**src/rtl/distance_ascii_fmt.sv**
```systemverilog
// ---------------------------------------------------------------------------
// distance_ascii_fmt
//
// Turns each distance sample (cm) from the hc_sr04 block into an ASCII line
// such as "123cm\r\n". The line is streamed one byte at a time to the UART
// byte sender over a valid/ready handshake. A sample above MAX_CM becomes
// "---\r\n". The binary value is converted to BCD serially with
// double-dabble, one bit per clock, so no divide or modulo logic is needed.
//
// Ports
//   clk         system clock (same domain as hc_sr04)
//   rst         asynchronous active-high reset
//   dist_valid  one-cycle strobe qualifying dist_cm
//   dist_cm     unsigned distance sample
//   out_byte    ASCII byte offered downstream
//   out_valid   out_byte is valid and is held until accepted
//   out_ready   downstream accepts on an edge where out_valid && out_ready
//   busy        high whenever a line is being converted or emitted
//   dropped     one-cycle pulse when a strobe arrived while busy
// ---------------------------------------------------------------------------
module distance_ascii_fmt #(
    parameter int DIST_W     = 16,
    parameter int MAX_CM     = 400,
    parameter bit SEND_UNITS = 1'b1
) (
    input  logic              clk,
    input  logic              rst,
    input  logic              dist_valid,
    input  logic [DIST_W-1:0] dist_cm,
    output logic [7:0]        out_byte,
    output logic              out_valid,
    input  logic              out_ready,
    output logic              busy,
    output logic              dropped
);

    localparam int CNT_W = $clog2(DIST_W + 1);

    typedef enum logic [2:0] {
        IDLE,
        CONV,
        EMIT_DIG,
        EMIT_C,
        EMIT_M,
        EMIT_CR,
        EMIT_LF,
        EMIT_DASH
    } state_t;

    state_t            state;
    state_t            state_next;
    logic [DIST_W-1:0] bin;
    logic [19:0]       bcd;
    logic [19:0]       bcd_adj;
    logic [19:0]       bcd_next;
    logic [CNT_W-1:0]  conv_cnt;
    logic              conv_last;
    logic [2:0]        dig_idx;
    logic [1:0]        dash_cnt;
    logic [3:0]        cur_digit;
    logic              out_of_range;

    // Index of the first digit to print: the most significant non-zero
    // nibble, or the units digit (index 4) when the value is zero.
    function automatic logic [2:0] first_digit(input logic [19:0] v);
        if (v[19:16] != 4'd0) begin
            return 3'd0;
        end else if (v[15:12] != 4'd0) begin
            return 3'd1;
        end else if (v[11:8] != 4'd0) begin
            return 3'd2;
        end else if (v[7:4] != 4'd0) begin
            return 3'd3;
        end else begin
            return 3'd4;
        end
    endfunction

    assign out_of_range = (dist_cm > DIST_W'(MAX_CM));
    assign conv_last    = (conv_cnt == CNT_W'(DIST_W - 1));

    // Double-dabble adjust step: each nibble is corrected on its own with
    // 4-bit arithmetic, so a correction never carries into its neighbour.
    always_comb begin
        bcd_adj = bcd;
        for (int i = 0; i < 5; i++) begin
            if (bcd[4*i +: 4] >= 4'd5) begin
                bcd_adj[4*i +: 4] = bcd[4*i +: 4] + 4'd3;
            end
        end
    end

    // The adjusted BCD shifts left and takes in the next binary MSB.
    assign bcd_next = (bcd_adj << 1) | {19'd0, bin[DIST_W-1]};

    // Digit index 0 is the ten-thousands digit and index 4 is the units.
    always_comb begin
        case (dig_idx)
            3'd0:    cur_digit = bcd[19:16];
            3'd1:    cur_digit = bcd[15:12];
            3'd2:    cur_digit = bcd[11:8];
            3'd3:    cur_digit = bcd[7:4];
            default: cur_digit = bcd[3:0];
        endcase
    end

    // State register.
    always_ff @(posedge clk or posedge rst) begin
        if (rst) begin
            state <= IDLE;
        end else begin
            state <= state_next;
        end
    end

    // Next-state and output decode. The outputs are decoded from the state
    // register, so reset clears them immediately. Each emit state holds its
    // byte until the handshake edge.
    always_comb begin
        state_next = state;
        out_valid  = 1'b0;
        out_byte   = 8'h00;
        case (state)
            IDLE: begin
                if (dist_valid) begin
                    state_next = out_of_range ? EMIT_DASH : CONV;
                end
            end
            CONV: begin
                if (conv_last) begin
                    state_next = EMIT_DIG;
                end
            end
            EMIT_DIG: begin
                out_valid = 1'b1;
                out_byte  = 8'h30 + {4'h0, cur_digit};
                if (out_ready && (dig_idx == 3'd4)) begin
                    state_next = SEND_UNITS ? EMIT_C : EMIT_CR;
                end
            end
            EMIT_C: begin
                out_valid = 1'b1;
                out_byte  = 8'h63;
                if (out_ready) begin
                    state_next = EMIT_M;
                end
            end
            EMIT_M: begin
                out_valid = 1'b1;
                out_byte  = 8'h6D;
                if (out_ready) begin
                    state_next = EMIT_CR;
                end
            end
            EMIT_CR: begin
                out_valid = 1'b1;
                out_byte  = 8'h0D;
                if (out_ready) begin
                    state_next = EMIT_LF;
                end
            end
            EMIT_LF: begin
                out_valid = 1'b1;
                out_byte  = 8'h0A;
                if (out_ready) begin
                    state_next = IDLE;
                end
            end
            EMIT_DASH: begin
                out_valid = 1'b1;
                out_byte  = 8'h2D;
                if (out_ready && (dash_cnt == 2'd2)) begin
                    state_next = EMIT_CR;
                end
            end
            default: begin
                state_next = IDLE;
            end
        endcase
    end

    assign busy = (state != IDLE);

    // Datapath: sample capture, serial conversion, digit and dash counters.
    // On the last shift the leading-zero skip is taken from the value being
    // written, so the first digit is ready as soon as EMIT_DIG is entered.
    always_ff @(posedge clk or posedge rst) begin
        if (rst) begin
            bin      <= '0;
            bcd      <= '0;
            conv_cnt <= '0;
            dig_idx  <= '0;
            dash_cnt <= '0;
            dropped  <= 1'b0;
        end else begin
            dropped <= dist_valid && (state != IDLE);
            case (state)
                IDLE: begin
                    if (dist_valid) begin
                        bin      <= dist_cm;
                        bcd      <= '0;
                        conv_cnt <= '0;
                        dash_cnt <= '0;
                    end
                end
                CONV: begin
                    bin      <= bin << 1;
                    bcd      <= bcd_next;
                    conv_cnt <= conv_cnt + CNT_W'(1);
                    if (conv_last) begin
                        dig_idx <= first_digit(bcd_next);
                    end
                end
                EMIT_DIG: begin
                    if (out_ready && (dig_idx != 3'd4)) begin
                        dig_idx <= dig_idx + 3'd1;
                    end
                end
                EMIT_DASH: begin
                    if (out_ready) begin
                        dash_cnt <= dash_cnt + 2'd1;
                    end
                end
                default: begin
                end
            endcase
        end
    end

endmodule

```
**config.mk**
```make
export PLATFORM = asap7
export DESIGN_NAME = distance_ascii_fmt
export DESIGN_NICKNAME = d
export VERILOG_FILES = /design/src/rtl/distance_ascii_fmt.sv
export SDC_FILE = /design/constraint.sdc
export NUM_CORES = 1
export LEC_CHECK = 0
export BUFFER_PORTS_ARGS = -buffer_cell BUFx2_ASAP7_75t_R
export CAP_MARGIN = 20
export CORE_UTILIZATION = 65
export CORNER = TC
export CTS_CLUSTER_SIZE = 16
export DETAILED_ROUTE_END_ITERATION = 8
export GPL_TIMING_DRIVEN = 0
export MAX_ROUTING_LAYER = M5
export PLACE_DENSITY = 0.89
export SLEW_MARGIN = 20
export SYNTH_ARGS = -nofsm -noshare
export SYNTH_HDL_FRONTEND = slang
export SYNTH_SLANG_ARGS = --single-unit
```
**constraint.sdc**
```tcl
# times in ps, capacitances in fF
create_clock -name clk -period 557 [get_ports clk]
set_input_delay 83.55 -clock clk [delete_from_list [all_inputs] [get_ports clk]]
set_output_delay 83.55 -clock clk [all_outputs]
set_load 1 [all_outputs]
```
==> reports/qor.yml, run 1 <==
critPathMaxFanout: 8
regToRegSetupSlack_ps: 250
cp.required_ps: 473
numCtsBuffers: 5
clk_pin_slew_ps: 48
ys_seq_area_share_pct: 38.9
yosysTopAreaCell: "DFFASRHQNx1"
grt_max_degree: 27
layout_setup_ws_ps: 124
drc_errors: 0
synth_top_area_share_pct: 38.9
tns_ps: 0
vias: 3660
drtAntennaViolNets: 0
critPathMostFrequentCell: "OA211x2"
setup_viol_count_final: 0
m2_length_um: 331
status: "completed"
vdd_drop_max_mv: 3.15
num_io_pins: 31
slew_viol_final: 0
fin_worst_skew_ps: 7.18
final_hold_viol_count: 0
grt_first_pass_wirelength_um: 1550
cts_resized: 0
p_leak_uw: 0.0416
placementRows: 31
multi_input_area_um2: 25.2
cp_num_cells: 6
diodes: 0
root_buffer: "BUFx2"
wl_um: 942
fillerInstances: 351
m4_length_um: 118
period_share_pct: 77.7
dp_hpwl_um: 721
viasPerCell: 7.12
die-width_um: 10.7
clock_sinks: 50
route.m3.wl_um: 469
endpoint_kind: "primary output"
switchingPower_uw: 299
clk_latency_ps: 60
nNetsFinal: 471
core_um2: 71.9
die-area_um2: 114
ys_async_sr_fraction_pct: 100
combPwrFrac_pct: 63.6
crit_end: "out_byte[1]"
synth.distinct_cells: 34
die_y_um: 10.7
min_path_type: "in -> async"
hold_buffers: 0
p_int_uw: 396
pre_cts_slack_ps: 197
syn_avg_cell_area_um2: 0.134
power.density_nw_per_um2: 12400
max-slew-margin-rel_pct: 79.9
p_sw_share_pct: 43.1
regArea_um2: 19.0
top_layer: "M5"
crit_type: "reg -> out"
clkPwrFrac_pct: 6.8
start_util_pct: 67.8
cp.arrival_ps: 349
r2r-start: "state[1]$_DFFE_PP0P_"
setup.worst_path.start_class: "flip-flop"
reg2reg_depth: 7
netlist_area_um2: 48.7
drt_first_pass_iters: 4
cts_tree: "built"
synth_common_cells: "DFFASRHQNx1 (50), NAND2x1 (39), AO21x1 (37), INVx1 (37), OA211x2 (31)"
sequentialPowerShare_pct: 29.6
grt-ovfl-total: 0
crit_path_start: "dig_idx[0]$_DFFE_PP0P_"
synthTopCellsByArea: "DFFASRHQNx1 (39%), OA211x2 (7.4%), NAND2x1 (7.0%)"
drive_above_1_share_pct: 31.0
postCtsSetupRepairBufs: 0
yosys_warnings: 1
max_freq_mhz: 2310
drt-initial-drc-count: 134
reg2reg_to: "bin[11]$_DFFE_PP0P_"
grt_setup_unrepaired: "no"
synth_ff_type: "DFFASRHQNx1"
grt_util_all_layers_pct: 13.8
maxCapViolations: 0
max_stage_delay_ps: 90
ys_ff_latch: 50
port_buffers: 29
critical-path-top-delay-family: "compound AO/OA/AOI/OAI gates"
synth.most_common_cell: "DFFASRHQNx1"
htree_num_levels: 2
finalWeightedCongestion: 0.637
synthCells: 364
area_delta_synth_final_pct: 15.0
crit_chain: "INVx1 -> OA211x2 -> OA21x2 -> OR4x1 -> OA211x2 -> BUFx2"
tightest_slew_ps: 64.2
cp.buffers_inverters: 2
grt_pass1_vias: 3309
wl_per_cell_um: 1.83
clock_path_buffers: 2
cpMaxStageDelayCell: "DFFASRHQNx1"
layout_min_cycle_time_ps: 433
[power by group through the flow]
stage / logic (µW) / registers (µW) / clock network, µW
after detailed placement: 438 / 209 / 0
after global routing: 460 / 209 / 50.3
after global placement: 429 / 208 / 0
final: 442 / 206 / 47.4
after floorplan: 382 / 203 / 0
after CTS: 439 / 205 / 47.8
[kinds of logic after synthesis]
kind of cell / Yosys count / share of synthesized area (%)
AOI/OAI and AO/OA: 136 / 30.6
and+or+nand+nor: 102 / 18.8
buffers and inverters: 67 / 9.16
DFF: 50 / 38.9
xor gates and xnor gates: 7 / 2.34
other: 2 / 0.180
[metal layers]
layer	vias to the layer above	GRT usage, %
M7	-	-
M6	0	-
M5	0	2.33
M4	36	2.06
M3	279	21.7
M2	1954	25.4
M1	1391	-
[per-stage QoR]
| step | power (µW) | utilization [%] | cells | hold WS [ps] | cell area [µm²] |
|---|---|---|---|---|---|
| final | 695 | 77.9 | 514 | 12.6 | 56.0 |
| after global routing | 720 | 77.9 | 514 | 9.33 | 56.0 |
| after CTS | 692 | 77.9 | 514 | 12.5 | 56.0 |
| after detailed placement | 647 | 77.1 | 506 | 57.2 | 55.4 |
| after global placement | 637 | 76.2 | 504 | 56.2 | 54.8 |
| after floorplan | 585 | - | 413 | 55.1 | 50.8 |
[flip-flops by register name (all words and copies together) (netlist names)]
register  flops
bcd          20
bin          16
conv_cnt      5
dash_cnt      2
dig_idx       3
dropped       1
state         3
[layout by cell type, fill, tap and decap left out, types with 8 or more instances in the layout]
cell / count
AND2x2: 8
AND3x1: 11
AO21x1: 37
AO32x1: 10
AOI21x1: 21
BUFx2: 53
DFFASRHQNx1: 50
INVx1: 36
NAND2x1: 39
NOR2x1: 16
OA211x2: 31
OA21x2: 17
OR3x1: 10
TIEHIx1: 50
[worst min path at each step]
stage	from	to	slack (ps)
2_1_floorplan	bin[10]$_DFFE_PP0P_	bin[10]$_DFFE_PP0P_	55
3_3_place_gp	bin[13]$_DFFE_PP0P_	bin[13]$_DFFE_PP0P_	56
3_5_place_dp	bin[11]$_DFFE_PP0P_	bin[11]$_DFFE_PP0P_	57
4_1_cts	rst	dash_cnt[1]$_DFFE_PP0P_	12
5_1_grt	rst	dash_cnt[1]$_DFFE_PP0P_	9
6_report	rst	dash_cnt[1]$_DFFE_PP0P_	13
[layout make-up]
| cell class | count | area share (%) |
|---|---|---|
| multi-input combinational | 245 | 45.0 |
| timing repair buffer | 31 | 4.92 |
| clock inverter | 2 | 0.286 |
| tap | 62 | 3.23 |
| sequential | 50 | 33.8 |
| tie | 51 | 3.98 |
| buffer | 29 | 4.95 |
| inverter | 38 | 3.05 |
| clock buffer | 6 | 0.781 |
Power figures use the tool's default switching activity.
==> inputs of run 2 (changes only) <==
--- a/config.mk
+++ b/config.mk
@@ -7,13 +7,13 @@
 export LEC_CHECK = 0
 export BUFFER_PORTS_ARGS = -buffer_cell BUFx2_ASAP7_75t_R
 export CAP_MARGIN = 20
-export CORE_UTILIZATION = 65
+export CORE_UTILIZATION = 55
 export CORNER = TC
 export CTS_CLUSTER_SIZE = 16
 export DETAILED_ROUTE_END_ITERATION = 8
 export GPL_TIMING_DRIVEN = 0
 export MAX_ROUTING_LAYER = M5
-export PLACE_DENSITY = 0.89
+export PLACE_DENSITY = 0.81
 export SLEW_MARGIN = 20
 export SYNTH_ARGS = -nofsm -noshare
 export SYNTH_HDL_FRONTEND = slang
==> constraint.sdc (replaced) <==
# times in ps, capacitances in fF
create_clock -name clk -period 365 [get_ports clk]
set_input_delay 54.75 -clock clk [delete_from_list [all_inputs] [get_ports clk]]
set_output_delay 54.75 -clock clk [all_outputs]
set_load 1 [all_outputs]
==> reports/qor.yml, run 2 (synthesis results as in run 1) <==
status: "complete, but fails checks"
violations: "setup timing"
m2_length_um: 364
grt_first_pass_wirelength_um: 1570
combPwrFrac_pct: 63.9
p_leak_uw: 0.0432
hold_ws_ps: 12.2
p_int_uw: 643
grt_pass1_vias: 3356
layout_min_cycle_time_ps: 380
critical-path-top-delay-family: "compound AO/OA/AOI/OAI gates"
drt_first_pass_iters: 4
sequentialPowerShare_pct: 28.0
route.m3.wl_um: 472
grt_util_all_layers_pct: 11.4
setup_viol_count_final: 3
grt-ovfl-total: 0
dp_hpwl_um: 712
wl_um: 943
nNetsFinal: 480
switchingPower_uw: 462
vias: 3683
tightest_slew_ps: 64.2
numCtsBuffers: 5
drt-initial-drc-count: 136
critPathMostFrequentCell: "OA211x2"
critPathMaxFanout: 6
slew_viol_final: 0
power.density_nw_per_um2: 19300
crit_chain: "BUFx6f -> INVx5 -> NAND2x1 -> OA211x2 -> OA21x2 -> OR4x1 -> OA211x2 -> BUFx3"
drive_above_1_share_pct: 32.5
grt_setup_unrepaired: "yes"
max_stage_delay_ps: 69
largest_reg_flops: 20
clk_latency_ps: 59
min_path_type: "in -> reg"
cp.arrival_ps: 325
reg.largest.list: "bcd: 20 flops, bin: 16 flops, conv_cnt: 5 flops"
max-slew-margin-rel_pct: 79.9
cp.buffers_inverters: 3
endpoint_kind: "primary output"
grt_max_degree: 26
layout_setup_ws_ps: -15.1
port_buffers: 29
clkPwrFrac_pct: 8.0
top_register: "bcd"
drc_errors: 0
finalWeightedCongestion: 0.666
die-width_um: 11.4
htree_num_levels: 2
final_hold_viol_count: 0
die_y_um: 11.4
fin_worst_skew_ps: 7.00
placementRows: 34
wl_per_cell_um: 1.78
top_layer: "M5"
cpMaxStageDelayCell: "DFFASRHQNx1"
p_sw_share_pct: 41.8
core_um2: 85.8
cts_tree: "built"
start_util_pct: 56.8
utilization_pct: 66.8
clock_sinks: 50
crit_type: "reg -> out"
root_buffer: "BUFx2"
clk_pin_slew_ps: 47
cp.required_ps: 310
drtAntennaViolNets: 0
max_freq_mhz: 2630
vdd_drop_max_mv: 5.36
diodes: 0
area_delta_synth_final_pct: 17.7
clock_path_buffers: 2
fillerInstances: 450
num_io_pins: 31
die-area_um2: 130
viasPerCell: 6.96
period_share_pct: 104
maxCapViolations: 0
m4_length_um: 84
setup.worst_path.start_class: "flip-flop"
final_cell_mix: "BUFx2 (50), DFFASRHQNx1 (50), TIEHIx1 (50), NAND2x1 (39), AO21x1 (37)"
==> run 2: cell types whose count changed in the layout (fill, tap and decap cells not counted), sizes merged <==
cell and change:
INV -1, BUF +10
==> run 2: timing repair <==
item                                   CTS  global route
hold buffers                             1             0
setup endpoints to repair                2             4
setup buffers                            5             2
cloned                                   0             1
gates resized for setup                  7             5
endpoints found under the hold margin    9             0
==> run 2: area by class of cell <==
type | count | area (µm²) | share of cell area [%]
clock inverter | 1 | 0.0875 | 0.153
tie | 51 | 2.23 | 3.89
clock buffer | 7 | 0.744 | 1.30
timing repair buffer | 40 | 3.46 | 6.03
sequential | 50 | 19.0 | 33.1
inverter | 38 | 1.76 | 3.08
multi-input combinational | 245 | 25.2 | 43.9
tap | 68 | 1.98 | 3.46
buffer | 29 | 2.92 | 5.09
==> run 2: worst paths after layout <==
| kind | end | depth (start not counted) | from | slack (ps) |
|---|---|---|---|---|
| worst max-delay path | out_byte[1] | 8 | dig_idx[1]$_DFFE_PP0P_ | -15 |
| min in group asynchronous | bin[1]$_DFFE_PP0P_ | 3 | rst | 16 |
| worst min register to register | bin[8]$_DFFE_PP0P_ | 1 | bin[8]$_DFFE_PP0P_ | 54 |
| worst max register to register | bin[11]$_DFFE_PP0P_ | 7 | state[1]$_DFFE_PP0P_ | 60 |
| worst min-delay path | bin[0]$_DFFE_PP0P_ | 2 | dist_cm[0] | 12 |
| max in group asynchronous | bcd[18]$_DFFE_PP0P_ | 4 | rst | 282 |
==> run 2: layer usage <==
| layer | vias up | track usage [%] |
|---|---|---|
| M7 | - | - |
| M6 | 0 | - |
| M5 | 0 | 1.83 |
| M4 | 28 | 1.71 |
| M3 | 212 | 17.5 |
| M2 | 2034 | 21.8 |
| M1 | 1409 | - |
==> run 2: power groups by stage <==
| stage | clock [µW] | combinational (µW) | sequential, µW |
|---|---|---|---|
| 6_report | 88.8 | 707 | 310 |
| 3_3_place_gp | 0 | 657 | 317 |
| 3_5_place_dp | 0 | 667 | 318 |
| 2_1_floorplan | 0 | 583 | 310 |
| 5_1_grt | 94.8 | 736 | 314 |
| 4_1_cts | 89.9 | 690 | 309 |
==> run 2: metrics by stage <==
step | total power, µW | area [µm²] | TNS, ps | std cells | setup slack (ps)
after floorplan | 893 | 50.8 | 0 | 413 | 68.0
after global placement | 974 | 54.9 | 0 | 510 | 36.0
after detailed placement | 985 | 55.5 | 0 | 512 | 34.7
after CTS | 1090 | 57.0 | -13.4 | 526 | -12.1
after global routing | 1140 | 57.3 | -45.9 | 529 | -22.1
final | 1100 | 57.3 | -17.0 | 529 | -15.1
==> inputs of run 3 (changes only) <==
--- a/config.mk
+++ b/config.mk
@@ -7,13 +7,15 @@
 export LEC_CHECK = 0
 export BUFFER_PORTS_ARGS = -buffer_cell BUFx2_ASAP7_75t_R
 export CAP_MARGIN = 20
-export CORE_UTILIZATION = 55
+export CELL_PAD_IN_SITES_DETAIL_PLACEMENT = 1
+export CELL_PAD_IN_SITES_GLOBAL_PLACEMENT = 2
+export CORE_UTILIZATION = 40
 export CORNER = TC
-export CTS_CLUSTER_SIZE = 16
+export CTS_CLUSTER_SIZE = 40
 export DETAILED_ROUTE_END_ITERATION = 8
 export GPL_TIMING_DRIVEN = 0
 export MAX_ROUTING_LAYER = M5
-export PLACE_DENSITY = 0.81
+export PLACE_DENSITY = 0.83
 export SLEW_MARGIN = 20
 export SYNTH_ARGS = -nofsm -noshare
 export SYNTH_HDL_FRONTEND = slang
==> constraint.sdc (replaced) <==
# times in ps, capacitances in fF
create_clock -name clk -period 360 [get_ports clk]
set_input_delay 54 -clock clk [delete_from_list [all_inputs] [get_ports clk]]
set_output_delay 54 -clock clk [all_outputs]
set_load 1 [all_outputs]
==> reports/qor.yml, run 3 (synthesis results as in run 1) <==
htree_num_levels: 2
final_hold_viol_count: 0
grt_util_all_layers_pct: 10.5
max_stage_delay_ps: 64
cp.required_ps: 306
die_y_um: 13.0
num_io_pins: 31
tns_ps: -19.6
start_util_pct: 41.1
grt_max_degree: 24
setup_viol_count_final: 2
vias: 3661
postPlaceCellArea_um2: 55.9
top_register: "bcd"
clkPwrFrac_pct: 8.8
max_freq_mhz: 2690
tightest_slew_ps: 64.8
cpMaxStageDelayCell: "DFFASRHQNx1"
final_cell_mix: "DFFASRHQNx1 (50), TIEHIx1 (50), BUFx2 (45), NAND2x1 (39), AO21x1 (37)"
period_share_pct: 103
route.m3.wl_um: 514
drt-initial-drc-count: 108
violations: "setup timing"
fin_worst_skew_ps: 4.36
max-slew-margin-rel_pct: 79.7
design_area_um2: 57.8
crit_chain: "BUFx6f -> INVx5 -> NAND2x1 -> OA211x2 -> OA21x2 -> OR4x1 -> OA211x2 -> BUFx3"
cts_tree: "built"
cp.arrival_ps: 317
area_delta_synth_final_pct: 18.6
layout_min_cycle_time_ps: 371
clk_latency_ps: 60
status: "complete, but fails checks"
finalWeightedCongestion: 0.602
root_buffer: "BUFx4"
drt_first_pass_iters: 3
clock_path_buffers: 2
vdd_drop_max_mv: 8.02
nNetsFinal: 479
critical-path-top-delay-family: "compound AO/OA/AOI/OAI gates"
wl_per_cell_um: 1.98
die-area_um2: 170
viasPerCell: 6.78
slew_viol_final: 0
power.density_nw_per_um2: 19600
wl_um: 1070
diodes: 0
grt-ovfl-total: 0
clock_sinks: 50
maxCapViolations: 0
min_path_type: "in -> reg"
sequentialPowerShare_pct: 27.9
dp_hpwl_um: 810
p_int_uw: 660
core_um2: 118
m2_length_um: 470
p_sw_share_pct: 41.7
drc_errors: 0
crit_type: "reg -> out"
m4_length_um: 61
setup.worst_path.start_class: "flip-flop"
critPathMostFrequentCell: "OA211x2"
layout_setup_ws_ps: -11.5
largest_reg_flops: 20
drive_above_1_share_pct: 32.4
top_layer: "M5"
numCtsBuffers: 5
endpoint_kind: "primary output"
switchingPower_uw: 472
grt_pass1_vias: 3477
drtAntennaViolNets: 0
critPathMaxFanout: 5
clk_pin_slew_ps: 29
cp.buffers_inverters: 3
fillerInstances: 831
reg.largest.list: "bcd: 20 flops, bin: 16 flops, conv_cnt: 5 flops"
port_buffers: 29
grt_first_pass_wirelength_um: 1750
grt_setup_unrepaired: "yes"
p_leak_uw: 0.0434
combPwrFrac_pct: 63.3
placementRows: 40
die-width_um: 13.0
## run 3: changes by cell type in the layout (fill, tap and decap cells not counted)
cell	delta
BUFx10	-2
BUFx12	+1
BUFx2	-5
BUFx3	-1
BUFx4	+5
BUFx8	+1
INVx4	-1
INVx5	+1
## run 3: area by class of cell
| cell class | instances | area (µm²) | share of cell area, % |
|---|---|---|---|
| Tie cell | 51 | 2.23 | 3.86 |
| Clock inverter | 1 | 0.102 | 0.177 |
| Clock buffer | 7 | 0.860 | 1.49 |
| Multi-Input combinational cell | 245 | 25.2 | 43.6 |
| Timing Repair Buffer | 39 | 3.40 | 5.88 |
| Inverter | 38 | 1.76 | 3.05 |
| Tap cell | 80 | 2.33 | 4.04 |
| Buffer | 29 | 2.92 | 5.05 |
| Sequential cell | 50 | 19.0 | 32.8 |
## run 3: path summary, 6_finish.rpt
check / startpoint / end / slack [ps] / depth (start not counted)
max: dig_idx[1]$_DFFE_PP0P_ / out_byte[1] / -11 / 8
min reg2reg: bin[5]$_DFFE_PP0P_ / bin[5]$_DFFE_PP0P_ / 55 / 1
max reg2reg: state[1]$_DFFE_PP0P_ / bin[12]$_DFFE_PP0P_ / 55 / 7
max in group asynchronous: rst / bcd[11]$_DFFE_PP0P_ / 272 / 4
min in group asynchronous: rst / bin[0]$_DFFE_PP0P_ / 17 / 3
min: dist_cm[0] / bin[0]$_DFFE_PP0P_ / 16 / 2
## run 3: stage by stage
stage	util, %	power, µW	cells	setup WS, ps	hold slack (ps)
after floorplan	-	906	413	63.8	55.1
after global placement	46.7	1000	522	27.9	56.7
after detailed placement	47.2	1010	524	27.2	57.3
after CTS	48.5	1130	537	-13.2	14.1
after global routing	48.8	1180	540	-22.3	12.1
final	48.8	1130	540	-11.5	15.6
## run 3: layer usage
metal  track usage (%)  vias to the layer above
M1                   -                     1407
M2                20.3                     2090
M3                15.6                      143
M4                1.76                       21
M5                1.79                        0
M6                   -                        0
M7                   -                        -
## run 3: timing repair
item,in CTS,in global routing
pin swaps,0,2
setup buffers,4,3
setup endpoints to repair,3,4
resized for setup,7,4
hold buffers,1,0
hold endpoints to repair,2,0
## run 3: power by group through the flow
stage          logic (µW)  registers (µW)  clock network (µW)
3_5_place_dp          685             324                   0
4_1_cts               707             316                 103
3_3_place_gp          677             323                   0
6_report              717             315                 100
5_1_grt               753             320                 108
2_1_floorplan         591             315                   0
